This design was run with a modified .lib file in place of the original IHP SG13G2 PDK's. Gate delays, capacitances and power were changed (see the excerpt below), so these are not the results of the original IHP SG13G2. The PDK's .lef, .gds and wire RC files are unchanged.

File: src/rtl/dvs_ravens_pkg.sv
// Shared constants and event-word layout for the DVS AER multi-channel interface.
// Defining DVS_TIMESTAMP_EN widens the event word by a TS_BITS cycle timestamp.
package dvs_ravens_pkg;

  localparam int CH_ID_BITS    = 3;
  localparam int TS_BITS       = 16;
  localparam int DEF_ADDR_BITS = 9;

  typedef struct packed {
    logic [CH_ID_BITS-1:0]    chId;
    logic [DEF_ADDR_BITS-1:0] y;
    logic [DEF_ADDR_BITS-1:0] x;
    logic                     pol;
  } dvs_event_t;

  function automatic int event_w(input int addrBits);
`ifdef DVS_TIMESTAMP_EN
    return CH_ID_BITS + 2 * addrBits + 1 + TS_BITS;
`else
    return CH_ID_BITS + 2 * addrBits + 1;
`endif
  endfunction

endpackage

File: src/rtl/dvs_aer_rx_channel.sv
// One AER sender channel: request synchronizer plus the Y/X capture and
// four-phase handshake FSM; X words are offered to the shared arbiter.
module dvs_aer_rx_channel
  import dvs_ravens_pkg::*;
#(
  parameter int ADDR_BITS      = 9,
  parameter int Y_SETUP_CYCLES = 5
) (
  input  logic                 clk,
  input  logic                 rst,
  input  logic [ADDR_BITS:0]   i_aer,
  input  logic                 i_xsel,
  input  logic                 i_req,
  input  logic                 i_grant,
  output logic                 o_ack,
  output logic                 o_pushReq,
  output logic [ADDR_BITS-1:0] o_x,
  output logic [ADDR_BITS-1:0] o_y,
  output logic                 o_pol,
  output logic                 o_errNoY
);

  localparam logic [2:0] ST_IDLE   = 3'd0;
  localparam logic [2:0] ST_Y_WAIT = 3'd1;
  localparam logic [2:0] ST_PUSH   = 3'd2;
  localparam logic [2:0] ST_ACK_HI = 3'd3;
  localparam logic [2:0] ST_ACK_LO = 3'd4;

  localparam int CNT_W = (Y_SETUP_CYCLES > 1) ? $clog2(Y_SETUP_CYCLES) : 1;

  logic [2:0]           r_state;
  logic [2:0]           w_stateNext;
  logic                 r_reqMeta;
  logic                 r_reqSync;
  logic [CNT_W-1:0]     r_setupCnt;
  logic [ADDR_BITS-1:0] r_x;
  logic [ADDR_BITS-1:0] r_y;
  logic                 r_pol;
  logic                 r_yValid;
  logic                 r_ack;
  logic                 r_errNoY;

  always_comb begin
    w_stateNext = r_state;
    case (r_state)
      ST_IDLE:   if (r_reqSync) w_stateNext = i_xsel ? ST_PUSH : ST_Y_WAIT;
      ST_Y_WAIT: if (r_setupCnt == CNT_W'(Y_SETUP_CYCLES - 1)) w_stateNext = ST_ACK_HI;
      ST_PUSH:   if (!r_yValid || i_grant) w_stateNext = ST_ACK_HI;
      ST_ACK_HI: if (!r_reqSync) w_stateNext = ST_ACK_LO;
      ST_ACK_LO: w_stateNext = ST_IDLE;
      default:   w_stateNext = ST_IDLE;
    endcase
  end

  // Ack is a register that follows the next state, so it is high exactly
  // while in ACK_HI and only after the word has been latched or buffered.
  always_ff @(posedge clk or posedge rst) begin
    if (rst) begin
      r_reqMeta  <= 1'b0;
      r_reqSync  <= 1'b0;
      r_state    <= ST_IDLE;
      r_setupCnt <= '0;
      r_x        <= '0;
      r_y        <= '0;
      r_pol      <= 1'b0;
      r_yValid   <= 1'b0;
      r_ack      <= 1'b0;
      r_errNoY   <= 1'b0;
    end else begin
      r_reqMeta <= i_req;
      r_reqSync <= r_reqMeta;
      r_state   <= w_stateNext;
      r_ack     <= (w_stateNext == ST_ACK_HI);

      if (r_state == ST_Y_WAIT)
        r_setupCnt <= r_setupCnt + CNT_W'(1);
      else
        r_setupCnt <= '0;

      if (r_state == ST_Y_WAIT && w_stateNext == ST_ACK_HI) begin
        r_y      <= i_aer[ADDR_BITS-1:0];
        r_yValid <= 1'b1;
      end

      if (r_state == ST_IDLE && r_reqSync && i_xsel) begin
        r_x   <= i_aer[ADDR_BITS:1];
        r_pol <= i_aer[0];
      end

      if (r_state == ST_PUSH && !r_yValid)
        r_errNoY <= 1'b1;
    end
  end

  assign o_pushReq = (r_state == ST_PUSH) && r_yValid;
  assign o_ack     = r_ack;
  assign o_x       = r_x;
  assign o_y       = r_y;
  assign o_pol     = r_pol;
  assign o_errNoY  = r_errNoY;

endmodule

File: src/rtl/dvs_aer_multi_event_interface.sv
// Multi-channel DVS AER receiver: per-channel handshakes feed a round-robin
// arbiter and shared event FIFO drained over a req/grant bus. Optional DVS_TIMESTAMP_EN.
module dvs_aer_multi_event_interface
  import dvs_ravens_pkg::*;
#(
  parameter int NUM_CH         = 2,
  parameter int ADDR_BITS      = 9,
  parameter int FIFO_DEPTH     = 4,
  parameter int Y_SETUP_CYCLES = 5,
  localparam int EVENT_W       = event_w(ADDR_BITS)
) (
  input  logic                          clk,
  input  logic                          rst,
  input  logic [NUM_CH*(ADDR_BITS+1)-1:0] aer,
  input  logic [NUM_CH-1:0]             xsel,
  input  logic [NUM_CH-1:0]             req,
  output logic [NUM_CH-1:0]             ack,
  output logic                          fifo_req,
  input  logic                          fifo_grant,
  output logic                          fifo_bus_wr,
  output logic [EVENT_W-1:0]            fifo_event,
  output logic [NUM_CH-1:0]             err_no_y
);

  localparam int IDX_W   = (NUM_CH > 1) ? $clog2(NUM_CH) : 1;
  localparam int PTR_W   = $clog2(FIFO_DEPTH);
  localparam int COUNT_W = PTR_W + 1;

  logic [NUM_CH-1:0]    w_pushReq;
  logic [NUM_CH-1:0]    w_grantVec;
  logic [ADDR_BITS-1:0] w_chX   [NUM_CH];
  logic [ADDR_BITS-1:0] w_chY   [NUM_CH];
  logic                 w_chPol [NUM_CH];

  logic [EVENT_W-1:0]   r_mem [FIFO_DEPTH];
  logic [PTR_W-1:0]     r_wrPtr;
  logic [PTR_W-1:0]     r_rdPtr;
  logic [COUNT_W-1:0]   r_count;
  logic [IDX_W-1:0]     r_lastWinner;
  logic [IDX_W-1:0]     w_winner;
  logic                 r_busWr;
  logic [EVENT_W-1:0]   r_event;
  logic [EVENT_W-1:0]   w_pushEvent;
  logic                 w_push;
  logic                 w_pop;
  logic                 w_canPush;

  for (genvar c = 0; c < NUM_CH; c++) begin : g_chan
    dvs_aer_rx_channel #(
      .ADDR_BITS      (ADDR_BITS),
      .Y_SETUP_CYCLES (Y_SETUP_CYCLES)
    ) u_chan (
      .clk       (clk),
      .rst       (rst),
      .i_aer     (aer[c*(ADDR_BITS+1) +: (ADDR_BITS+1)]),
      .i_xsel    (xsel[c]),
      .i_req     (req[c]),
      .i_grant   (w_grantVec[c]),
      .o_ack     (ack[c]),
      .o_pushReq (w_pushReq[c]),
      .o_x       (w_chX[c]),
      .o_y       (w_chY[c]),
      .o_pol     (w_chPol[c]),
      .o_errNoY  (err_no_y[c])
    );
  end

`ifdef DVS_TIMESTAMP_EN
  logic [TS_BITS-1:0] r_tsCnt;

  always_ff @(posedge clk or posedge rst) begin
    if (rst) r_tsCnt <= '0;
    else     r_tsCnt <= r_tsCnt + TS_BITS'(1);
  end
`endif

  // A full FIFO still accepts a push in the cycle it pops; an empty FIFO
  // never pops, so a push into it only becomes visible a cycle later.
  assign w_pop     = (r_count != '0) && fifo_grant;
  assign w_canPush = (r_count != COUNT_W'(FIFO_DEPTH)) || w_pop;
  assign fifo_req  = (r_count != '0);

  // Round-robin search starts just past the previous winner.
  always_comb begin
    w_grantVec  = '0;
    w_push      = 1'b0;
    w_pushEvent = '0;
    w_winner    = r_lastWinner;
    for (int i = 1; i <= NUM_CH; i++) begin
      automatic int idx = (int'(r_lastWinner) + i) % NUM_CH;
      if (!w_push && w_canPush && w_pushReq[idx]) begin
        w_push          = 1'b1;
        w_grantVec[idx] = 1'b1;
        w_winner        = IDX_W'(idx);
`ifdef DVS_TIMESTAMP_EN
        w_pushEvent = {CH_ID_BITS'(idx), w_chY[idx], w_chX[idx], w_chPol[idx], r_tsCnt};
`else
        w_pushEvent = {CH_ID_BITS'(idx), w_chY[idx], w_chX[idx], w_chPol[idx]};
`endif
      end
    end
  end

  always_ff @(posedge clk) begin
    if (w_push) r_mem[r_wrPtr] <= w_pushEvent;
  end

  always_ff @(posedge clk or posedge rst) begin
    if (rst) begin
      r_wrPtr      <= '0;
      r_rdPtr      <= '0;
      r_count      <= '0;
      r_lastWinner <= IDX_W'(NUM_CH - 1);
      r_busWr      <= 1'b0;
      r_event      <= '0;
    end else begin
      r_busWr <= w_pop;
      if (w_push) begin
        r_wrPtr      <= r_wrPtr + PTR_W'(1);
        r_lastWinner <= w_winner;
      end
      if (w_pop) begin
        r_rdPtr <= r_rdPtr + PTR_W'(1);
        r_event <= r_mem[r_rdPtr];
      end
      case ({w_push, w_pop})
        2'b10:   r_count <= r_count + COUNT_W'(1);
        2'b01:   r_count <= r_count - COUNT_W'(1);
        default: r_count <= r_count;
      endcase
    end
  end

  assign fifo_bus_wr = r_busWr;
  assign fifo_event  = r_event;

endmodule

File: config.mk
export PLATFORM = ihp-sg13g2
export DESIGN_NAME = dvs_aer_multi_event_interface
export DESIGN_NICKNAME = d
export VERILOG_FILES = /design/src/rtl/dvs_ravens_pkg.sv /design/src/rtl/dvs_aer_rx_channel.sv /design/src/rtl/dvs_aer_multi_event_interface.sv
export SDC_FILE = /design/constraint.sdc
export NUM_CORES = 1
export LEC_CHECK = 0
export CAP_MARGIN = 0
export CORE_ASPECT_RATIO = 0.5
export CORE_MARGIN = 20
export CORE_UTILIZATION = 55
export CTS_BUF_LIST = sg13g2_buf_16
export CTS_CLUSTER_SIZE = 4
export DETAILED_ROUTE_END_ITERATION = 10
export DONT_BUFFER_PORTS = 1
export LIB_FILES = /design/modified/sg13g2_stdcell_typ_1p20V_25C.lib
export PLACE_DENSITY = 0.77
export SETUP_SLACK_MARGIN = 0.4
export SYNTH_ARGS = -nofsm -noshare
export SYNTH_HDL_FRONTEND = slang
export SYNTH_HIERARCHICAL = 1
export SYNTH_SLANG_ARGS = --single-unit
File: constraint.sdc
create_clock -name clk -period 1.1 [get_ports clk]
set_input_delay 0.11 -clock clk [delete_from_list [all_inputs] [get_ports clk]]
set_output_delay 0.11 -clock clk [all_outputs]
set_load 0.03 [all_outputs]
File: ihp-sg13g2_excerpts/config.mk
# From ihp-sg13g2/config.mk (excerpt)
# A value set with ?= is a default, which the design's own settings replace.
export DONT_USE_CELLS += \
sg13g2_lgcp_1 \
sg13g2_sighold \
sg13g2_slgcp_1 \
sg13g2_dfrbp_2
export IO_PLACER_V ?= Metal2
export IO_PLACER_H ?= Metal3
export MIN_ROUTING_LAYER    ?= Metal2
export MAX_ROUTING_LAYER    ?= Metal5
File: ihp-sg13g2_excerpts/tech.lef
# From ihp-sg13g2/lef/sg13g2_tech.lef (excerpt)
LAYER Metal2
  TYPE ROUTING ;
  DIRECTION VERTICAL ;
  PITCH 0.48 ;
  WIDTH 0.20 ;
END Metal2
LAYER Metal3
  TYPE ROUTING ;
  DIRECTION HORIZONTAL ;
  PITCH 0.42 ;
  WIDTH 0.20 ;
END Metal3
LAYER Metal4
  TYPE ROUTING ;
  DIRECTION VERTICAL ;
  PITCH 0.48 ;
  WIDTH 0.20 ;
END Metal4
LAYER Metal5
  TYPE ROUTING ;
  DIRECTION HORIZONTAL ;
  PITCH 0.42 ;
  WIDTH 0.20 ;
END Metal5
# From ihp-sg13g2/lef/sg13g2_stdcell.lef (excerpt)
SITE CoreSite
  CLASS CORE ;
  SIZE 0.48 BY 3.78 ;
END CoreSite
File: ihp-sg13g2_excerpts/setRC.tcl
# From ihp-sg13g2/setRC.tcl (excerpt)
# kohm/um and pF/um, for estimates until the routed wires are extracted.
set_layer_rc -layer Metal2 -resistance 2.53519E-03 -capacitance 1.69121E-04
set_layer_rc -layer Metal3 -resistance 1.54329E-03 -capacitance 1.82832E-04
set_layer_rc -layer Metal4 -resistance 6.31424E-04 -capacitance 1.66454E-04
set_layer_rc -layer Metal5 -resistance 6.84051E-04 -capacitance 8.57431E-05
set_wire_rc -signal -resistance 2.07259E-03 -capacitance 1.73072E-04
set_wire_rc -clock -resistance 2.48603E-03 -capacitance 1.44812E-04
File: ihp-sg13g2_excerpts/modified/cells.lib
/* modified .lib: these are not the original PDK's values */
/* Excerpt of the modified library that the flow read. It holds, for a selection of cell families,
   the type with the most total area after synthesis of the first run. It also covers part of the
   worst setup path after synthesis of the first run. Some of that path's arcs have their delay
   table, with only the index points near the path's slews and loads. Further tables are examples,
   with their first few index points only. Everything else is left out. */
/* /design/modified/sg13g2_stdcell_typ_1p20V_25C.lib (modified) */
library (sg13g2_stdcell_typ_1p20V_25C) {
  delay_model : table_lookup;
  capacitive_load_unit (1,pf);
  leakage_power_unit : "1pW";
  time_unit : "1ns";
  voltage_unit : "1V";
  nom_voltage : 1.2;
  power_lut_template (POWER_7x7ds1) {
    variable_1 : input_transition_time;
    variable_2 : total_output_net_capacitance;
  }
  lu_table_template (TIMING_DELAY_7x7ds1) {
    variable_1 : input_net_transition;
    variable_2 : total_output_net_capacitance;
  }
  power_lut_template (passive_POWER_7x1ds1) {
    variable_1 : input_transition_time;
  }
  cell (sg13g2_a21oi_1) {
    area : 9.072;
    cell_leakage_power : 98.4502;
    pin (Y) {
      direction : "output";
      function : "!((A1*A2)+B1)";
      max_capacitance : 0.3;
      timing () {
        related_pin : "A1";
        timing_sense : negative_unate;
        timing_type : combinational;
        cell_rise (TIMING_DELAY_7x7ds1) {
          index_1 ("0.0186, 0.0966, 0.174");
          index_2 ("0.001, 0.0234, 0.039");
          values ( \
            "0.0333062, 0.126879, 0.190803", \
            "0.0515799, 0.149925, 0.214149", \
            "0.061583, 0.169301, 0.234343" \
          );
        }
      }
    }
    pin (A1) {
      direction : "input";
      capacitance : 0.00235086;
      rise_capacitance : 0.00232902;
      fall_capacitance : 0.0023727;
    }
    pin (A2) {
      direction : "input";
      capacitance : 0.0023786;
      rise_capacitance : 0.00241474;
      fall_capacitance : 0.00234246;
    }
    pin (B1) {
      direction : "input";
      capacitance : 0.00224507;
      rise_capacitance : 0.00230006;
      fall_capacitance : 0.00219008;
    }
  }
  cell (sg13g2_and2_1) {
    area : 9.072;
    pin (X) {
      direction : "output";
      function : "(A*B)";
      max_capacitance : 0.3;
      timing () {
        related_pin : "B";
        timing_sense : positive_unate;
        timing_type : combinational;
        cell_fall (TIMING_DELAY_7x7ds1) {
          index_1 ("0.0186, 0.0966");
          index_2 ("0.001, 0.0234");
          values ( \
            "0.0423969, 0.0813958", \
            "0.0671825, 0.106962" \
          );
        }
      }
    }
    pin (A) {
      direction : "input";
      capacitance : 0.00188149;
      rise_capacitance : 0.00188283;
      fall_capacitance : 0.00188015;
    }
    pin (B) {
      direction : "input";
      capacitance : 0.00187673;
      rise_capacitance : 0.00191623;
      fall_capacitance : 0.00183723;
    }
  }
  cell (sg13g2_and3_1) {
    area : 12.7008;
    cell_leakage_power : 134.929;
    pin (X) {
      direction : "output";
      function : "(A*B*C)";
      max_capacitance : 0.3;
    }
    pin (A) {
      direction : "input";
      capacitance : 0.00187643;
      rise_capacitance : 0.00187116;
      fall_capacitance : 0.00188169;
    }
    pin (B) {
      direction : "input";
      capacitance : 0.00186066;
      rise_capacitance : 0.00189183;
      fall_capacitance : 0.00182949;
    }
    pin (C) {
      direction : "input";
      capacitance : 0.00186664;
      rise_capacitance : 0.00190669;
      fall_capacitance : 0.00182658;
    }
  }
  cell (sg13g2_buf_16) {
    area : 45.36;
    cell_leakage_power : 2078.09;
    pin (X) {
      direction : "output";
      function : "A";
      max_capacitance : 4.8;
      internal_power () {
        related_pin : "A";
        rise_power (POWER_7x7ds1) {
          index_1 ("0.0186, 0.0966");
          index_2 ("0.001, 0.3744");
          values ( \
            "0.0505408, 0.0562435", \
            "0.049746, 0.0537042" \
          );
        }
      }
    }
    pin (A) {
      direction : "input";
      capacitance : 0.0129579;
      rise_capacitance : 0.0131752;
      fall_capacitance : 0.0127406;
    }
  }
  cell (sg13g2_buf_8) {
    area : 23.5872;
    pin (X) {
      direction : "output";
      function : "A";
      max_capacitance : 2.4;
      timing () {
        related_pin : "A";
        timing_sense : positive_unate;
        timing_type : combinational;
        cell_rise (TIMING_DELAY_7x7ds1) {
          index_1 ("0.0186, 0.0966, 0.174, 0.3294");
          index_2 ("0.001, 0.1872");
          values ( \
            "0.0419028, 0.0965332", \
            "0.0702589, 0.125771", \
            "0.088707, 0.145692", \
            "0.115383, 0.175715" \
          );
        }
      }
    }
    pin (A) {
      direction : "input";
      capacitance : 0.00650999;
      rise_capacitance : 0.00661873;
      fall_capacitance : 0.00640127;
    }
  }
  cell (sg13g2_dfrbpq_1) {
    area : 48.9888;
    cell_leakage_power : 730.038;
    pin (Q) {
      direction : "output";
      function : "IQ";
      max_capacitance : 0.3;
      timing () {
        related_pin : "CLK";
        timing_sense : non_unate;
        timing_type : rising_edge;
        cell_fall (TIMING_DELAY_7x7ds1) {
          index_1 ("0.0186, 0.0966, 0.174");
          index_2 ("0.001, 0.0234");
          values ( \
            "0.200571, 0.271853", \
            "0.249462, 0.320909", \
            "0.28233, 0.353739" \
          );
        }
      }
    }
    pin (CLK) {
      direction : "input";
      capacitance : 0.00296356;
      rise_capacitance : 0.0031772;
      fall_capacitance : 0.0027143;
      internal_power () {
        rise_power (passive_POWER_7x1ds1) {
          index_1 ("0.0186, 0.0966");
          values ( \
            "0.00651761, 0.00628969" \
          );
        }
      }
    }
    pin (D) {
      direction : "input";
      capacitance : 0.00151899;
      rise_capacitance : 0.0015082;
      fall_capacitance : 0.0015298;
    }
    pin (RESET_B) {
      direction : "input";
      capacitance : 0.00544273;
      rise_capacitance : 0.00545335;
      fall_capacitance : 0.00543387;
    }
    ff (IQ,IQN) {
      clear : "RESET_B'";
      clocked_on : "CLK";
      next_state : "D";
    }
  }
  cell (sg13g2_inv_1) {
    area : 5.4432;
    cell_leakage_power : 55.4428;
    pin (Y) {
      direction : "output";
      function : "!(A)";
      max_capacitance : 0.3;
      timing () {
        related_pin : "A";
        timing_sense : negative_unate;
        timing_type : combinational;
        cell_fall (TIMING_DELAY_7x7ds1) {
          index_1 ("0.0186, 0.0966, 0.174");
          index_2 ("0.001, 0.0234");
          values ( \
            "0.0216733, 0.0786415", \
            "0.0432558, 0.128457", \
            "0.0549434, 0.165566" \
          );
        }
      }
    }
    pin (A) {
      direction : "input";
      capacitance : 0.00306817;
      rise_capacitance : 0.00312354;
      fall_capacitance : 0.00301281;
    }
  }
  cell (sg13g2_mux2_1) {
    area : 18.144;
    cell_leakage_power : 332.558;
    pin (X) {
      direction : "output";
      function : "(!S*A0)+(S*A1)";
      max_capacitance : 0.3;
      timing () {
        related_pin : "A0";
        timing_sense : positive_unate;
        timing_type : combinational;
        cell_rise (TIMING_DELAY_7x7ds1) {
          index_1 ("0.0186, 0.0966, 0.174");
          index_2 ("0.001, 0.0234, 0.039");
          values ( \
            "0.0528785, 0.100146, 0.129856", \
            "0.0766482, 0.124138, 0.153913", \
            "0.0928234, 0.140911, 0.170782" \
          );
        }
      }
      internal_power () {
        related_pin : "S";
        rise_power (POWER_7x7ds1) {
          index_1 ("0.0186, 0.0966");
          index_2 ("0.001, 0.0234, 0.039");
          values ( \
            "0.00835063, 0.00870078, 0.00872608", \
            "0.0082666, 0.00859899, 0.00865272" \
          );
        }
      }
    }
    pin (A0) {
      direction : "input";
      capacitance : 0.00239127;
      rise_capacitance : 0.00242779;
      fall_capacitance : 0.00235475;
    }
    pin (A1) {
      direction : "input";
      capacitance : 0.00248076;
      rise_capacitance : 0.00251713;
      fall_capacitance : 0.0024444;
    }
    pin (S) {
      direction : "input";
      capacitance : 0.00434327;
      rise_capacitance : 0.00438307;
      fall_capacitance : 0.00430347;
    }
  }
  cell (sg13g2_nand2b_1) {
    area : 9.072;
    pin (Y) {
      direction : "output";
      function : "!(!A_N*B)";
      max_capacitance : 0.3;
      timing () {
        related_pin : "A_N";
        timing_sense : positive_unate;
        timing_type : combinational;
        cell_fall (TIMING_DELAY_7x7ds1) {
          index_1 ("0.0186, 0.0966");
          index_2 ("0.001, 0.0234, 0.039");
          values ( \
            "0.0444817, 0.112667, 0.158163", \
            "0.0673493, 0.135956, 0.181561" \
          );
        }
      }
    }
    pin (A_N) {
      direction : "input";
      capacitance : 0.0022646;
      rise_capacitance : 0.00229482;
      fall_capacitance : 0.00223438;
    }
    pin (B) {
      direction : "input";
      capacitance : 0.00305562;
      rise_capacitance : 0.00317515;
      fall_capacitance : 0.00293611;
    }
  }
  cell (sg13g2_nand3_1) {
    area : 9.072;
    cell_leakage_power : 102.006;
    pin (Y) {
      direction : "output";
      function : "!(A*B*C)";
      max_capacitance : 0.3;
    }
    pin (A) {
      direction : "input";
      capacitance : 0.00290857;
      rise_capacitance : 0.0029449;
      fall_capacitance : 0.00287224;
    }
    pin (B) {
      direction : "input";
      capacitance : 0.00303958;
      rise_capacitance : 0.00314606;
      fall_capacitance : 0.00293311;
    }
    pin (C) {
      direction : "input";
      capacitance : 0.00300896;
      rise_capacitance : 0.00313125;
      fall_capacitance : 0.00288667;
    }
  }
  cell (sg13g2_nor2_1) {
    area : 7.2576;
    cell_leakage_power : 74.6312;
    pin (Y) {
      direction : "output";
      function : "!(A+B)";
      max_capacitance : 0.3;
    }
    pin (A) {
      direction : "input";
      capacitance : 0.0022197;
      rise_capacitance : 0.00219889;
      fall_capacitance : 0.0022405;
    }
    pin (B) {
      direction : "input";
      capacitance : 0.00213091;
      rise_capacitance : 0.00218472;
      fall_capacitance : 0.0020771;
    }
  }
  cell (sg13g2_nor3_1) {
    area : 9.072;
    pin (Y) {
      direction : "output";
      function : "!(A+B+C)";
      max_capacitance : 0.3;
      timing () {
        related_pin : "C";
        timing_sense : negative_unate;
        timing_type : combinational;
        cell_rise (TIMING_DELAY_7x7ds1) {
          index_1 ("0.0186, 0.0966");
          index_2 ("0.001, 0.0234");
          values ( \
            "0.049473, 0.230313", \
            "0.0719352, 0.256788" \
          );
        }
      }
    }
    pin (A) {
      direction : "input";
      capacitance : 0.00219802;
      rise_capacitance : 0.00216819;
      fall_capacitance : 0.00222783;
    }
    pin (B) {
      direction : "input";
      capacitance : 0.00220625;
      rise_capacitance : 0.00219923;
      fall_capacitance : 0.00221327;
    }
    pin (C) {
      direction : "input";
      capacitance : 0.00211609;
      rise_capacitance : 0.00217261;
      fall_capacitance : 0.00205958;
    }
  }
  cell (sg13g2_o21ai_1) {
    area : 9.072;
    cell_leakage_power : 135.505;
    pin (Y) {
      direction : "output";
      function : "!((A1+A2)*B1)";
      max_capacitance : 0.3;
      timing () {
        related_pin : "A2";
        timing_sense : negative_unate;
        timing_type : combinational;
        cell_fall (TIMING_DELAY_7x7ds1) {
          index_1 ("0.0186, 0.0966, 0.174");
          index_2 ("0.001, 0.0234");
          values ( \
            "0.033424, 0.113622", \
            "0.0531808, 0.14343", \
            "0.0639806, 0.168004" \
          );
        }
      }
    }
    pin (A1) {
      direction : "input";
      capacitance : 0.00276467;
      rise_capacitance : 0.00284063;
      fall_capacitance : 0.00268871;
    }
    pin (A2) {
      direction : "input";
      capacitance : 0.00273929;
      rise_capacitance : 0.00289258;
      fall_capacitance : 0.002586;
    }
    pin (B1) {
      direction : "input";
      capacitance : 0.0026319;
      rise_capacitance : 0.00270569;
      fall_capacitance : 0.0025581;
    }
  }
  cell (sg13g2_or2_1) {
    area : 9.072;
    cell_leakage_power : 163.151;
    pin (X) {
      direction : "output";
      function : "(A+B)";
      max_capacitance : 0.3;
      timing () {
        related_pin : "A";
        timing_sense : positive_unate;
        timing_type : combinational;
        cell_rise (TIMING_DELAY_7x7ds1) {
          index_1 ("0.0186, 0.0966");
          index_2 ("0.001, 0.0234, 0.039");
          values ( \
            "0.0648217, 0.140692, 0.19064", \
            "0.10756, 0.184032, 0.234041" \
          );
        }
      }
    }
    pin (A) {
      direction : "input";
      capacitance : 0.00237;
      rise_capacitance : 0.00236093;
      fall_capacitance : 0.00237906;
    }
    pin (B) {
      direction : "input";
      capacitance : 0.00220524;
      rise_capacitance : 0.002255;
      fall_capacitance : 0.00215546;
    }
  }
  cell (sg13g2_tiehi) {
    area : 7.2576;
    cell_leakage_power : 85.3572;
    pin (L_HI) {
      direction : "output";
      function : "1";
    }
  }
  cell (sg13g2_xnor2_1) {
    area : 14.5152;
    cell_leakage_power : 200.61;
    pin (Y) {
      direction : "output";
      function : "!(A^B)";
      max_capacitance : 0.3;
      timing () {
        related_pin : "A";
        timing_sense : non_unate;
        timing_type : combinational;
        cell_rise (TIMING_DELAY_7x7ds1) {
          index_1 ("0.0186, 0.0966");
          index_2 ("0.001, 0.0234, 0.039");
          values ( \
            "0.0505884, 0.173366, 0.257003", \
            "0.0762022, 0.203282, 0.287257" \
          );
        }
      }
    }
    pin (A) {
      direction : "input";
      capacitance : 0.00494718;
      rise_capacitance : 0.00497638;
      fall_capacitance : 0.00491797;
    }
    pin (B) {
      direction : "input";
      capacitance : 0.00447771;
      rise_capacitance : 0.00449646;
      fall_capacitance : 0.00445897;
    }
  }
}
The following results are with the modified .lib, not the original.
Yosys cells after proc, flatten, opt, wreduce, memory -nomap -nowiden --
Memory sizes are Yosys's and may differ from the RTL's. A register that Yosys moved wholly into a read port is not among the register bits. Cells that the tools add are included.
Word-level totals: register bits after elaboration 69, RAM bits 88, bits of input ports 27, logic and storage cells 139, memories kept 1
Cells by class: add/subtract/negate cells 8, $lt $le $gt $ge 6, eq/ne operators 13, muxes and demuxes 53, bitwise operators 5, reductions and logical operators 28
Memory list:
- r_mem | depth 4, bits a word 22, read ports 1, clocked after Yosys merged registers in 1, write ports 1, line dvs_aer_multi_event_interface.sv:35 | logic [EVENT_W-1:0] r_mem [FIFO_DEPTH];
Operators with widths (count):
- two-way mux 9 bit | 12
- >= comparator 32 x 2 -> 1 bit, second input constant | 2
- inverter 32 bit | 2
- two-way mux 22 bit | 2
- two-way mux 3 bit | 10
- case mux 3 bit (4 select lines) | 2
- two-way mux 1 bit | 20
- == test 3 x 2 -> 1 bit, second input constant | 6
- logical AND 1 bit | 16
- adder 3 x 1 -> 3 bit, second input constant | 3
- two-way mux 2 bit | 4
- == test 3 x 1 -> 1 bit, second input constant | 2
- == test 3 bit, second input constant | 2
- zero test 3 bit | 2
- less-than comparator 2 x 3 -> 1 bit, second input constant | 2
- case mux 3 bit (2 select lines) | 1
- adder 2 x 1 -> 2 bit, second input constant | 2
- >= comparator 2 x 1 -> 1 bit, second input constant | 2
- nonzero test 2 bit | 2
- zero test 1 bit | 3
- logical OR 1 bit | 3
- != test 3 bit, second input constant | 1
- nonzero test 3 bit | 1
- subtractor 3 x 1 -> 3 bit, second input constant | 1
- other kinds (7) | 10

Longest topological paths before layout --
Gate-level depths: netlist of the first run.
depth after elaboration 16, gate-level depth with buffers 11, mapped depth without buffers 8

By module --
The synthesis of the first run kept the hierarchy.
Modules (own cells, without submodules):
- dvs_aer_multi_event_interface | instances 1, cells an instance 370, area an instance 9465.7 µm², sequential area each 5339.8 µm²
- dvs_aer_rx_channel | instances 2, cells an instance 81, area an instance 2128.3 µm², sequential area each 1469.7 µm²

Least setup slack after synthesis of the first run --
Ideal clock, no wire load.
path type flip-flop to flip-flop, start point reg g_chan[0].u_chan.r_state[2], end point reg g_chan[1].u_chan.r_ack, library setup time 149 ps, arrival 980 ps, path slack -29 ps, cell stages (with the launch flop) 12, path buffers 3, period minus slack after synthesis 1129 ps, cells stage by stage dfrbpq_1 nand2b_1 nor3_1 buf_8 inv_1 o21ai_1 buf_8 nor2b_1 buf_2 nor3_1 o21ai_1 and2_1
Between the ends: longest elaborated chain between the ends 15, elaborated cells on any way between the ends 20, classes of those cells 2 x eq/ne; 11 x mux; 1 x bitwise; 6 x reduce/logical
RTL lines:
- start, declared | line dvs_aer_rx_channel.sv:31 | logic [2:0] r_state;
- start signal, assigned | line dvs_aer_rx_channel.sv:72 | r_state <= w_stateNext;
- == test 3 x 2 -> 1 bit (*) | line dvs_aer_rx_channel.sv:95 | assign o_pushReq = (r_state == ST_PUSH) && r_yValid;
- logical AND 1 bit (*) | line dvs_aer_rx_channel.sv:95
- via w_pushReq[0] | line dvs_aer_multi_event_interface.sv:29 | logic [NUM_CH-1:0] w_pushReq;
- two-way mux 1 bit (not written as such) (3 in series) | line dvs_aer_multi_event_interface.sv:91 | if (!w_push && w_canPush && w_pushReq[idx]) begin
- logical AND 1 bit | line dvs_aer_multi_event_interface.sv:91
- two-way mux 1 bit | line dvs_aer_multi_event_interface.sv:91
- zero test 1 bit | line dvs_aer_multi_event_interface.sv:91
- logical AND 1 bit (2 in series) | line dvs_aer_multi_event_interface.sv:91
- two-way mux 2 bit (*) | line dvs_aer_multi_event_interface.sv:91
- via w_grantVec[1] | line dvs_aer_multi_event_interface.sv:30 | logic [NUM_CH-1:0] w_grantVec;
- logical OR 1 bit (*) | line dvs_aer_rx_channel.sv:48 | ST_PUSH: if (!r_yValid || i_grant) w_stateNext = ST_ACK_HI;
- two-way mux 3 bit (*) | line dvs_aer_rx_channel.sv:48
- case mux 3 bit (4 select lines) (*) | line dvs_aer_rx_channel.sv:45 | case (r_state)
- via g_chan[1].u_chan.w_stateNext[0] | line dvs_aer_rx_channel.sv:32 | logic [2:0] w_stateNext;
- == test 3 x 2 -> 1 bit (*) | line dvs_aer_rx_channel.sv:73 | r_ack <= (w_stateNext == ST_ACK_HI);
- end signal, assigned | line dvs_aer_rx_channel.sv:73
- end, declared | line dvs_aer_rx_channel.sv:40 | logic r_ack;
Mark *: on every way through the listed nets, which the timed path passes. The rest lies on a longest branch. The select of a mux whose other input is x is not followed. A chain may end at the register's enable or synchronous reset.

Worst setup path after layout of the first run --
start point reg g_chan[0].u_chan.r_state[2], end point mem r_mem[1][7] (netlist name)
Between the ends: longest elaborated chain between the ends 13, elaborated cells on any way between the ends 18, classes of those cells 1 x eq/ne; 12 x mux; 5 x reduce/logical
RTL lines:
- == test 3 x 2 -> 1 bit (*) | line dvs_aer_rx_channel.sv:95
- logical AND 1 bit (*) | line dvs_aer_rx_channel.sv:95
- via w_pushReq[0] | line dvs_aer_multi_event_interface.sv:29
- two-way mux 1 bit (not written as such) (3 in series) | line dvs_aer_multi_event_interface.sv:91
- logical AND 1 bit | line dvs_aer_multi_event_interface.sv:91
- two-way mux 1 bit | line dvs_aer_multi_event_interface.sv:91
- zero test 1 bit | line dvs_aer_multi_event_interface.sv:91
- logical AND 1 bit (2 in series) | line dvs_aer_multi_event_interface.sv:91
- two-way mux 1 bit | line dvs_aer_multi_event_interface.sv:91
- two-way mux 1 bit | line dvs_aer_multi_event_interface.sv:105 | if (w_push) r_mem[r_wrPtr] <= w_pushEvent;
- two-way mux 1 bit (not written as such) | line dvs_aer_multi_event_interface.sv:105
- end, declared | line dvs_aer_multi_event_interface.sv:35
Marked as above.

Cells and area after synthesis of the first run, for the excerpt's cell types --
Cells by type:
- dfrbpq_1 | count 169, total area 8279.1 µm²
- mux2_1 | count 139, total area 2522.0 µm²
- buf_16 | count 6, total area 272.2 µm²
- o21ai_1 | count 29, total area 263.1 µm²
- nand3_1 | count 21, total area 190.5 µm²
- buf_8 | count 7, total area 165.1 µm²
- inv_1 | count 28, total area 152.4 µm²
- nor2_1 | count 13, total area 94.3 µm²
- nor3_1 | count 9, total area 81.6 µm²
- xnor2_1 | count 5, total area 72.6 µm²
- nand2b_1 | count 6, total area 54.4 µm²
- and3_1 | count 4, total area 50.8 µm²
- a21oi_1 | count 3, total area 27.2 µm²
- and2_1 | count 2, total area 18.1 µm²
- or2_1 | count 2, total area 18.1 µm²
- tiehi | count 1, total area 7.3 µm²
- other types (14) | count 88, total area 1453.3 µm²
- all cells | count 532, total area 13722.2 µm²

Worst setup path after synthesis of the first run, arc by arc --
Ideal clock, no wire load.
Launch: path type flip-flop to flip-flop, launch clock arrival 0.0000 ns
Arc by arc:
- dfrbpq_1 | arc CLK->Q, transitions rise->fall, slew at the input 0.0000 ns, fanout 3, load capacitance 0.0089 pF, cell delay 0.2141 ns
- nand2b_1 | arc A_N->Y, transitions fall->fall, slew at the input 0.0483 ns, fanout 4, load capacitance 0.0084 pF, cell delay 0.0759 ns
- nor3_1 | arc C->Y, transitions fall->rise, slew at the input 0.0470 ns, fanout 1, load capacitance 0.0066 pF, cell delay 0.1034 ns
- buf_8 | arc A->X, transitions rise->rise, slew at the input 0.1120 ns, fanout 5, load capacitance 0.0138 pF, cell delay 0.0778 ns
- inv_1 | arc A->Y, transitions rise->fall, slew at the input 0.0187 ns, fanout 1, load capacitance 0.0027 pF, cell delay 0.0260 ns
- o21ai_1 | arc A1->Y, transitions fall->rise, slew at the input 0.0166 ns, fanout 2, load capacitance 0.0132 pF, cell delay 0.1290 ns
- buf_8 | arc A->X, transitions rise->rise, slew at the input 0.1414 ns, fanout 10, load capacitance 0.0282 pF, cell delay 0.0892 ns
- nor2b_1 | arc A->Y, transitions rise->fall, slew at the input 0.0248 ns, fanout 1, load capacitance 0.0020 pF, cell delay 0.0233 ns
- buf_2 | arc A->X, transitions fall->fall, slew at the input 0.0194 ns, fanout 5, load capacitance 0.0116 pF, cell delay 0.0568 ns
- nor3_1 | arc B->Y, transitions fall->rise, slew at the input 0.0234 ns, fanout 1, load capacitance 0.0029 pF, cell delay 0.0807 ns
- o21ai_1 | arc A2->Y, transitions rise->fall, slew at the input 0.0707 ns, fanout 2, load capacitance 0.0034 pF, cell delay 0.0558 ns
- and2_1 | arc B->X, transitions fall->fall, slew at the input 0.0344 ns, fanout 1, load capacitance 0.0015 pF, cell delay 0.0483 ns
End of the path: arrival 0.9801 ns, required time 0.9507 ns, path slack -0.0294 ns

The following results are with the modified .lib, not the original.
==> impl_metrics.py, run 1 <==
metrics = {
    "placement": {
        "dp_hpwl_um": 16300,
        "dp.cells": 664,
        "pre_cts_ws_ns": -0.0720,
        "place_congestion": 0.487,
        "placed_area_um2": 14300,
        "portBuffers": 0,
    },
    "cells_and_area": {
        "fin_area_um2": 18400,
        "layout_commonest_cell": "dfrbpq_1",
        "drive_gt1_share_pct": 25.6,
        "diodes": 0,
        "nets": 800,
        "multiInputGateArea_um2": 4680,
        "final_cell_mix": "dfrbpq_1 (162), mux2_1 (139), tiehi (80)",
        "instances_no_fill": 780,
        "regArea_um2": 8290,
        "area_delta_synth_final_pct": 33.9,
        "fill_cells": 693,
    },
    "logic_synthesis": {
        "synthTopCellsByArea": "dfrbpq_1 (60%), mux2_1 (18%), mux4_1 (5.6%), buf_16 (2.0%), o21ai_1 (1.9%)",
        "synth_comb_area_leader": "multiplexers",
        "yosysWarnings": 5,
        "syn_area_um2": 13700,
        "synthCells": 532,
        "yosys_register_bits": 169,
        "yosysSeqAreaShare_pct": 60.3,
        "synthSimpleGateAreaFrac_pct": 5.70,
        "synth_area_leader_cell": "dfrbpq_1",
        "synth_xor_area_share_pct": 1.06,
        "synth.area.mux_share_pct": 23.9,
        "synth.top_cell.area_share_pct": 60.3,
        "avgSynthCellArea_um2": 25.8,
        "synth_cell_type_count": 30,
        "synth-compound-area-share_pct": 2.38,
    },
    "sta": {
        "setup_viol_count_final": 73,
        "tightest_slew_ns": 0.236,
        "hold_viol": 0,
        "whs_ns": 0.0280,
        "maxSlewViolCount": 0,
        "max_freq_ghz": 0.822,
        "drv_fanout": 1,
        "slew_headroom_pct": 90.6,
        "fin_skew_ns": 0.0188,
        "rsz0062_at_grt": "true",
        "fin_setup_tns_ns": -2.43,
        "period_needed_ns": 1.22,
        "setup_ws_ns": -0.117,
        "period_share_pct": 111,
    },
    "power": {
        "p_leak_uw": 0.788,
        "peakVddDrop_mv": 7.06,
        "p_int_uw": 12300,
        "sw_frac_of_total_pct": 26.0,
        "power_frac_seq_pct": 38.7,
        "power.net_switching_uw": 4310,
        "power_frac_comb_pct": 20.6,
        "pwr-share-clk_pct": 40.7,
        "p_per_area_nw_per_um2": 903,
    },
    "global_route": {
        "grt_max_degree": 17,
        "antenna_found_initial": 0,
        "first_global_vias": 5076,
        "track_usage_pct": 8.27,
        "grt_pass1_wl_um": 37700,
        "grt_overflow": 0,
    },
    "setup_path": {
        "critPathLaunchType": "flip-flop",
        "worst-path-max-fanout": 7,
        "r2r-end": "r_mem[1][7]",
        "cp-end-kind": "flip-flop",
        "critical_path_class": "reg2reg",
        "worstRegToRegCells": 11,
        "rrSetupSlack_ns": -0.12,
        "cp.required_ns": 1.14,
        "arrival_ns": 1.25,
        "r2r-start": "g_chan[0].u_chan/r_state[2]",
    },
    "job": {
        "cap_viol_max_count": 0,
    },
    "clock_network": {
        "cts_buffers": 49,
        "worstSkewPairLatency_ns": 0.20,
        "clock_sinks": 169,
        "clk_pin_slew_worst_paths_ns": 0.02,
        "htreeDepth": 5,
        "cts_tree": "built",
        "clock_path_buffers": 3,
        "cts_root_buf": "buf_16",
    },
    "route": {
        "firstDrtPassIters": 5,
        "drc_errors": 0,
        "vias": 5291,
        "viasPerCell": 6.78,
        "drtIter0Drc": 479,
        "routedWlPerCell_um": 39.6,
        "finalWirelength_um": 30900,
        "postRouteAntennaNets": 0,
    },
    "run_status": {
        "violations": "max-fanout violations, negative setup slack",
        "status": "complete, but fails checks",
    },
    "floorplanning": {
        "core_um2": 23600,
        "die_y_um": 152,
        "die_area_um2": 40000,
        "io_pins": 55,
        "fp.dieW_um": 263,
        "tapCellCount": 0,
        "row_count": 28,
        "initial_core_util_pct": 58.1,
    },
    "worst_hold_path": {
        "hp-class": "in2reg",
        "min_path_cells": 1,
        "min_to": "g_chan[1].u_chan/o_x[5]",
        "min_from": "aer[16]",
    },
}
area by class of cell:
cell class,count,area share (%)
clock buffer,49,12.1
clock inverter,9,0.267
inverter,28,0.918
multi-input combinational,291,25.5
sequential,169,45.1
tie,82,3.24
timing repair buffer,152,12.9
per-layer routing:
metal   track usage [%]  wire length (µm)  vias to the layer above
Metal1                -                 -                     2443
Metal4            0.129              1740                       14
Metal5                0                63                        -
Metal2             20.2             16700                     2576
Metal3             13.4             12400                      258
how the worst max path moves through the flow:
stage	start	end	slack (ns)	cells past startpoint
final	g_chan[0].u_chan/r_state[2]	r_mem[1][7]	-0.12	11
after global routing	g_chan[1].u_chan/r_state[2]	r_mem[0][14]	-0.19	9
after CTS	g_chan[0].u_chan/r_state[1]	r_mem[2][9]	-0.005	9
after detailed placement	g_chan[0].u_chan/r_yValid	r_mem[1][17]	-0.07	7
after global placement	g_chan[0].u_chan/r_yValid	r_mem[2][9]	-0.02	8
after floorplan	g_chan[0].u_chan/r_state[2]	g_chan[1].u_chan/o_ack	0.03	11
registers in the layout, indices dropped and copies added, names as in the netlist:
signal,count
r_wrPtr,2
fifo_event,20
r_rdPtr,2
g_chan.u_chan/r_yValid,2
r_lastWinner,1
g_chan.u_chan/r_state,6
g_chan.u_chan/r_reqSync,2
fifo_bus_wr,1
g_chan.u_chan/o_y,18
g_chan.u_chan/o_pol,2
r_count,3
r_mem,80
g_chan.u_chan/o_ack,2
g_chan.u_chan/r_setupCnt,6
g_chan.u_chan/o_errNoY,2
g_chan.u_chan/r_reqMeta,2
g_chan.u_chan/o_x,18
synthesized netlist by cell type:
cell and n:
xor2_1 5, mux2_1 139, buf_1 12, buf_4 11
dfrbpq_1 169, nor2_2 3, tielo 1, nand3b_1 3
buf_2 6, nor2b_2 1, a21oi_2 1, and3_1 4
o21ai_1 29, nand2b_1 6, buf_8 7, tiehi 1
nor2b_1 7, mux4_1 20, nand3_1 21, nand2_1 13
nor3_1 9, xnor2_1 5, buf_16 6, nand4_1 3
a21oi_1 3, nor2_1 13, and2_1 2, or2_1 2
inv_1 28, a22oi_1 2
per-stage QoR:
stage / util (%) / power (µW)
3_5_place_dp: 60.7 / 8890
5_1_grt: 77.8 / 17100
3_3_place_gp: 60.7 / 8800
6_report: 77.8 / 16600
2_1_floorplan: - / 8340
4_1_cts: 74.8 / 15900
logic make-up (layout without fill, tap and decap cells):
| logic type | Yosys count | in the layout |
|---|---|---|
| flip-flops | 169 | 169 |
| multiplexers | 159 | 159 |
| AND/OR/NAND/NOR | 87 | 87 |
| buffers and inverters | 70 | 238 |
| AO/OA/AOI/OAI | 35 | 35 |
| XOR/XNOR | 10 | 10 |
| other | 2 | 82 |
power by group through the flow:
stage / logic [µW] / registers [µW] / clock network (µW)
floorplan: 2230 / 6110 / 0
global placement: 2480 / 6310 / 0
detailed placement: 2550 / 6330 / 0
CTS: 2890 / 6340 / 6640
global route: 3610 / 6490 / 7010
finish: 3420 / 6420 / 6760
worst max-delay path: stages, from the launching register on:
cell and delay (ns):
dfrbpq_1 0.22, nand2b_1 0.08, nor3_2 0.06, buf_2 0.08, inv_4 0.03, o21ai_1 0.10, buf_2 0.09, buf_8 0.06
buf_1 0.05, o21ai_1 0.08, buf_2 0.10, mux2_1 0.11
what timing repair did:
action,in CTS,in global routing
setup buffers,32,24
hold buffers,2,0
endpoints found under the setup margin,157,164
hold endpoints to repair,2,0
resized for setup,124,74
pin swaps,19,29
(Power assumes the default switching activity.)
==> run 2: changes to the inputs <==
- PLACE_DENSITY: 0.77 -> not set
- PLACE_DENSITY_LB_ADDON: not set -> 0.15
- TNS_END_PERCENT: not set -> 10
The following results are with the modified .lib, not the original.
==> run 2 against run 1 <==
Register-to-register slack gained 0.08 ns. Sequential share of layout area grew 2.3 points. Hold slack gained 0.0037 ns. Clock power shrank 2%. Critical path depth grew 3. Setup slack gained 0.079 ns. Largest cell class unchanged. The flow still finishes with violations (max-fanout violations, negative setup slack). Clock skew shrank 0.012 ns.
==> impl_metrics.py, run 2 (synthesis results as in run 1) <==
metrics = {
    "run_status": {
        "status": "complete, but fails checks",
        "violations": "max-fanout violations, negative setup slack",
    },
    "cells_and_area": {
        "fill_cells": 859,
        "top_register": "r_mem",
        "area_delta_synth_final_pct": 27.5,
        "fin_util_pct": 74.1,
        "drive_gt1_share_pct": 21.4,
        "largest_reg_flops": 80,
        "nets": 778,
        "fin_area_um2": 17500,
        "diodes": 0,
        "final_cell_mix": "dfrbpq_1 (163), mux2_1 (139), tiehi (80)",
        "layout_commonest_cell": "dfrbpq_1",
    },
    "placement": {
        "place_congestion": 0.489,
        "portBuffers": 0,
        "dp_hpwl_um": 16400,
        "placed_area_um2": 14300,
    },
    "floorplanning": {
        "core_um2": 23600,
        "fp.dieW_um": 263,
        "initial_core_util_pct": 58.1,
        "tapCellCount": 0,
        "row_count": 28,
        "die_area_um2": 40000,
        "die_y_um": 152,
        "io_pins": 55,
    },
    "route": {
        "routedWlPerCell_um": 30.1,
        "drtIter0Drc": 179,
        "finalWirelength_um": 22800,
        "vias": 4452,
        "postRouteAntennaNets": 0,
        "drc_errors": 0,
        "firstDrtPassIters": 4,
        "viasPerCell": 5.87,
    },
    "sta": {
        "maxSlewViolCount": 0,
        "period_needed_ns": 1.14,
        "setup_ws_ns": -0.0377,
        "max_freq_ghz": 0.879,
        "drv_fanout": 1,
        "fin_skew_ns": 0.00682,
        "hold_viol": 0,
        "setup_viol_count_final": 11,
        "whs_ns": 0.0317,
        "period_share_pct": 103,
        "tightest_slew_ns": 0.317,
        "rsz0062_at_grt": "true",
        "slew_headroom_pct": 87.3,
        "fin_setup_tns_ns": -0.0856,
    },
    "setup_path": {
        "arrival_ns": 1.18,
        "worstPathCellList": "nand2b_1 -> buf_1 -> buf_1 -> buf_1 -> buf_2 -> buf_2 -> buf_2 -> buf_1 -> buf_1 -> buf_1 -> buf_2 -> nand2b_1 -> o21ai_1 -> and2_1",
        "rrSetupSlack_ns": -0.04,
        "worst-path-max-fanout": 3,
        "critPathLaunchType": "flip-flop",
        "critPathMaxStageDelay_ns": 0.22,
        "cp_num_buf_inv": 10,
        "worstRegToRegCells": 14,
        "r2r-start": "g_chan[0].u_chan/r_state[2]",
        "slowest_stage": "dfrbpq_1",
        "cp.required_ns": 1.14,
        "critical_path_class": "reg2reg",
        "cp-end-kind": "flip-flop",
        "r2r-end": "g_chan[0].u_chan/o_ack",
        "crit_top_cell": "buf_1",
        "crit_family": "buffers and inverters",
    },
    "clock_network": {
        "clock_sinks": 169,
        "cts_tree": "built",
        "cts_buffers": 49,
        "clk_pin_slew_worst_paths_ns": 0.02,
        "worstSkewPairLatency_ns": 0.19,
        "cts_root_buf": "buf_16",
        "clock_path_buffers": 3,
        "htreeDepth": 5,
    },
    "power": {
        "p_per_area_nw_per_um2": 907,
        "peakVddDrop_mv": 11.3,
        "fin_total_pwr_uw": 15900,
        "p_leak_uw": 0.808,
    },
    "worst_hold_path": {
        "hp-class": "in2reg",
        "min_to": "g_chan[1].u_chan/o_y[7]",
        "min_path_cells": 1,
        "min_from": "aer[17]",
    },
    "global_route": {
        "grt_overflow": 0,
        "first_global_vias": 5038,
        "antenna_found_initial": 0,
        "track_usage_pct": 7.73,
        "grt_max_degree": 17,
        "grt_pass1_wl_um": 35400,
    },
    "job": {
        "cap_viol_max_count": 0,
    },
}
run 2: cell count changes in the layout (fill, tap and decap cells not counted), moves of 7 or more:
cell    before  now
nor2_1       5   12
nor2_2      11    4
buf_8       39   24
buf_16      62   50
buf_4        5   12
run 2: worst register-to-register path, stage delays in order, from the launching register on:
cell and delay [ns]:
dfrbpq_1 0.22, nand2b_1 0.08, buf_1 0.05, buf_1 0.04
buf_1 0.04, buf_2 0.05, buf_2 0.05, buf_2 0.05
buf_1 0.04, buf_1 0.04, buf_1 0.04, buf_2 0.05
nand2b_1 0.06, o21ai_1 0.10, and2_1 0.07
run 2: worst max-delay path by stage:
stage                                startpoint                      to  slack [ns]  depth (start not counted)
finish              g_chan[0].u_chan/r_state[2]  g_chan[0].u_chan/o_ack       -0.04                         14
global placement      g_chan[1].u_chan/r_yValid            r_mem[0][15]       -0.05                          8
CTS                 g_chan[0].u_chan/r_state[2]             r_mem[0][7]       -0.01                         10
global route        g_chan[0].u_chan/r_state[1]  g_chan[0].u_chan/o_ack       -0.11                         14
floorplan           g_chan[0].u_chan/r_state[2]  g_chan[1].u_chan/o_ack        0.03                         11
detailed placement    g_chan[1].u_chan/r_yValid            r_mem[1][13]       -0.16                          9
run 2: power by group:
| group | switching (µW) | internal, µW |
|---|---|---|
| Sequential | 520 | 5830 |
| Combinational | 1140 | 1740 |
| Clock | 2150 | 4480 |
| Total | 3810 | 12100 |
run 2: layout make-up:
class	instances	area (µm²)	share of cell area, %
clock inverters	9	49.0	0.280
inverters	28	161	0.923
flip-flops and latches	169	8290	47.4
multi-input cells	291	4620	26.4
tie cells	82	595	3.40
repair buffers	130	1560	8.92
clock buffers	49	2220	12.7
run 2: through the flow:
stage	setup WS (ns)	std cells
after detailed placement	-0.157	667
final	-0.0377	758
after global routing	-0.115	758
after CTS	-0.0104	756
after floorplan	0.0347	612
after global placement	-0.0459	666
run 2: what timing repair did:
action,in CTS,in global routing
hold buffers,2,0
setup buffers,29,2
endpoints found under the hold margin,2,0
setup endpoints to repair,156,164
pin swaps,27,25
gates resized for setup,87,31
run 2: routing by layer:
metal,GRT usage [%],routed length (µm),up-vias
Metal1,-,-,2383
Metal2,17.7,11900,2027
Metal3,13.6,10700,42
Metal4,0.0323,210,0
Metal5,0,0,-
==> run 3: changes to the inputs <==
- CORE_UTILIZATION: 55 -> 40
- GPL_TIMING_DRIVEN: not set -> 0
- HOLD_SLACK_MARGIN: not set -> 0.15
The following results are with the modified .lib, not the original.
==> run 3 against run 2 <==
The run still ends with max-fanout violations, negative setup slack unresolved. Global-route usage shrank 1.1 points. Clock power up 1%. Register-to-register slack got worse by 0.09 ns. Sequential share of layout area is 2.5 points lower. Sequential cell count stayed put. Maximum frequency down 7.7%. Clock-buffer cell count is the same. Largest cell class unchanged. Combinational power is 9.3% higher. Setup slack lost 0.094 ns. Final area up 5.7%. Via count is 2.2% higher.
==> impl_metrics.py, run 3 (synthesis results as in run 1) <==
metrics = {
    "power": {
        "fin_total_pwr_uw": 16100,
        "p_leak_uw": 1.55,
        "peakVddDrop_mv": 11.1,
        "p_per_area_nw_per_um2": 870,
    },
    "floorplanning": {
        "row_count": 33,
        "fp.dieW_um": 302,
        "die_y_um": 171,
        "tapCellCount": 0,
        "io_pins": 55,
        "initial_core_util_pct": 42.1,
        "core_um2": 32600,
        "die_area_um2": 51600,
    },
    "cells_and_area": {
        "largest_reg_flops": 80,
        "fin_util_pct": 56.7,
        "diodes": 0,
        "area_delta_synth_final_pct": 34.7,
        "drive_gt1_share_pct": 20.7,
        "fin_area_um2": 18500,
        "layout_commonest_cell": "dfrbpq_1",
        "top_register": "r_mem",
        "fill_cells": 1577,
        "final_cell_mix": "dfrbpq_1 (163), mux2_1 (139), tiehi (80)",
        "nets": 804,
    },
    "sta": {
        "setup_viol_count_final": 85,
        "maxSlewViolCount": 0,
        "period_needed_ns": 1.23,
        "hold_viol": 0,
        "tightest_slew_ns": 0.265,
        "fin_skew_ns": 0.00494,
        "max_freq_ghz": 0.812,
        "drv_fanout": 1,
        "setup_ws_ns": -0.132,
        "rsz0062_at_grt": "true",
        "period_share_pct": 112,
        "slew_headroom_pct": 89.4,
    },
    "clock_network": {
        "cts_root_buf": "buf_16",
        "clk_pin_slew_worst_paths_ns": 0.02,
        "htreeDepth": 5,
        "worstSkewPairLatency_ns": 0.19,
        "cts_buffers": 49,
        "clock_sinks": 169,
        "cts_tree": "built",
        "clock_path_buffers": 3,
    },
    "setup_path": {
        "critical_path_class": "reg2reg",
        "worstPathCellList": "nand2b_1 -> buf_1 -> buf_1 -> buf_1 -> buf_1 -> buf_1 -> buf_1 -> buf_1 -> buf_1 -> buf_1 -> buf_1 -> buf_1 -> buf_1 -> buf_2 -> nand2b_1 -> o21ai_1 -> and2_1",
        "cp-end-kind": "flip-flop",
        "worst-path-max-fanout": 3,
        "critPathLaunchType": "flip-flop",
        "arrival_ns": 1.27,
        "cp.required_ns": 1.14,
        "crit_top_cell": "buf_1",
        "slowest_stage": "dfrbpq_2",
        "critPathMaxStageDelay_ns": 0.22,
        "worstRegToRegCells": 17,
    },
    "global_route": {
        "grt_overflow": 0,
        "track_usage_pct": 6.61,
        "grt_pass1_wl_um": 38100,
        "first_global_vias": 5144,
        "grt_max_degree": 17,
        "antenna_found_initial": 0,
    },
    "route": {
        "top_layer": "Metal4",
        "vias": 4552,
        "finalWirelength_um": 24800,
        "firstDrtPassIters": 4,
        "postRouteAntennaNets": 0,
        "viasPerCell": 5.81,
        "wl_metal2_um": 12800,
        "dr_wl_metal4_um": 114,
        "routedWlPerCell_um": 31.7,
        "drtIter0Drc": 113,
        "drc_errors": 0,
        "wl_metal3_um": 11900,
    },
    "placement": {
        "portBuffers": 0,
        "dp_hpwl_um": 17800,
        "placed_area_um2": 14600,
        "place_congestion": 0.474,
        "pre_cts_ws_ns": -0.365,
    },
    "run_status": {
        "violations": "max-fanout violations, negative setup slack",
        "status": "complete, but fails checks",
    },
    "worst_hold_path": {
        "hp-class": "in2async",
    },
    "job": {
        "cap_viol_max_count": 0,
    },
}
-- run 3: stage by stage --
step	cells	setup TNS, ns	hold WS [ns]
detailed placement	650	-27.48	0.152
global placement	612	-34.37	0.152
floorplan	612	0	0.152
global route	784	-12.25	0.172
finish	784	-5.90	0.187
CTS	773	-4.64	0.162
-- run 3: layout make-up --
type | instances | area [µm²] | share of cell area (%)
clock inverter | 9 | 49.0 | 0.265
multi-input combinational | 291 | 4600 | 24.9
timing repair buffer | 114 | 1780 | 9.63
inverter | 28 | 161 | 0.873
tie | 82 | 595 | 3.22
buffer | 42 | 786 | 4.25
clock buffer | 49 | 2220 | 12.0
sequential | 169 | 8290 | 44.8
-- run 3: power by group --
part / switching (µW) / internal, µW
clock: 2220 / 4480
sequential: 408 / 5830
combinational: 1280 / 1870
-- run 3: worst paths after layout --
path	slack, ns	startpoint	end
worst max-delay path	-0.13	g_chan[1].u_chan/r_state[2]	g_chan[1].u_chan/o_ack
worst min-delay path	0.19	rst	g_chan[0].u_chan/r_yValid
worst max register to register	-0.13	g_chan[1].u_chan/r_state[2]	g_chan[1].u_chan/o_ack
worst min register to register	0.25	g_chan[0].u_chan/r_reqMeta	g_chan[0].u_chan/r_reqSync
max in group asynchronous	0.48	rst	fifo_event[1]
min in group clk	0.19	fifo_grant	r_count[1]
-- run 3: repair_timing --
action / in CTS / in global routing
endpoints found under the setup margin: 157 / 161
pin swaps: 27 / 12
hold buffers: 25 / 0
gates resized for setup: 91 / 27
setup buffers: 40 / 11
endpoints found under the hold margin: 48 / 0
-- run 3: layer usage --
layer | vias to the layer above | track usage, %
Metal4 | 0 | 0
Metal2 | 2085 | 15.1
Metal3 | 28 | 11.7
Metal1 | 2439 | -
Metal5 | - | 0
-- run 3: critical path: cells and delay by family, from the launching register on --
family | cells | cell delay [ns]
DFF | 1 | 0.22
and+or+nand+nor | 3 | 0.18
AOI/OAI and AO/OA | 1 | 0.08
buffers and inverters | 13 | 0.59
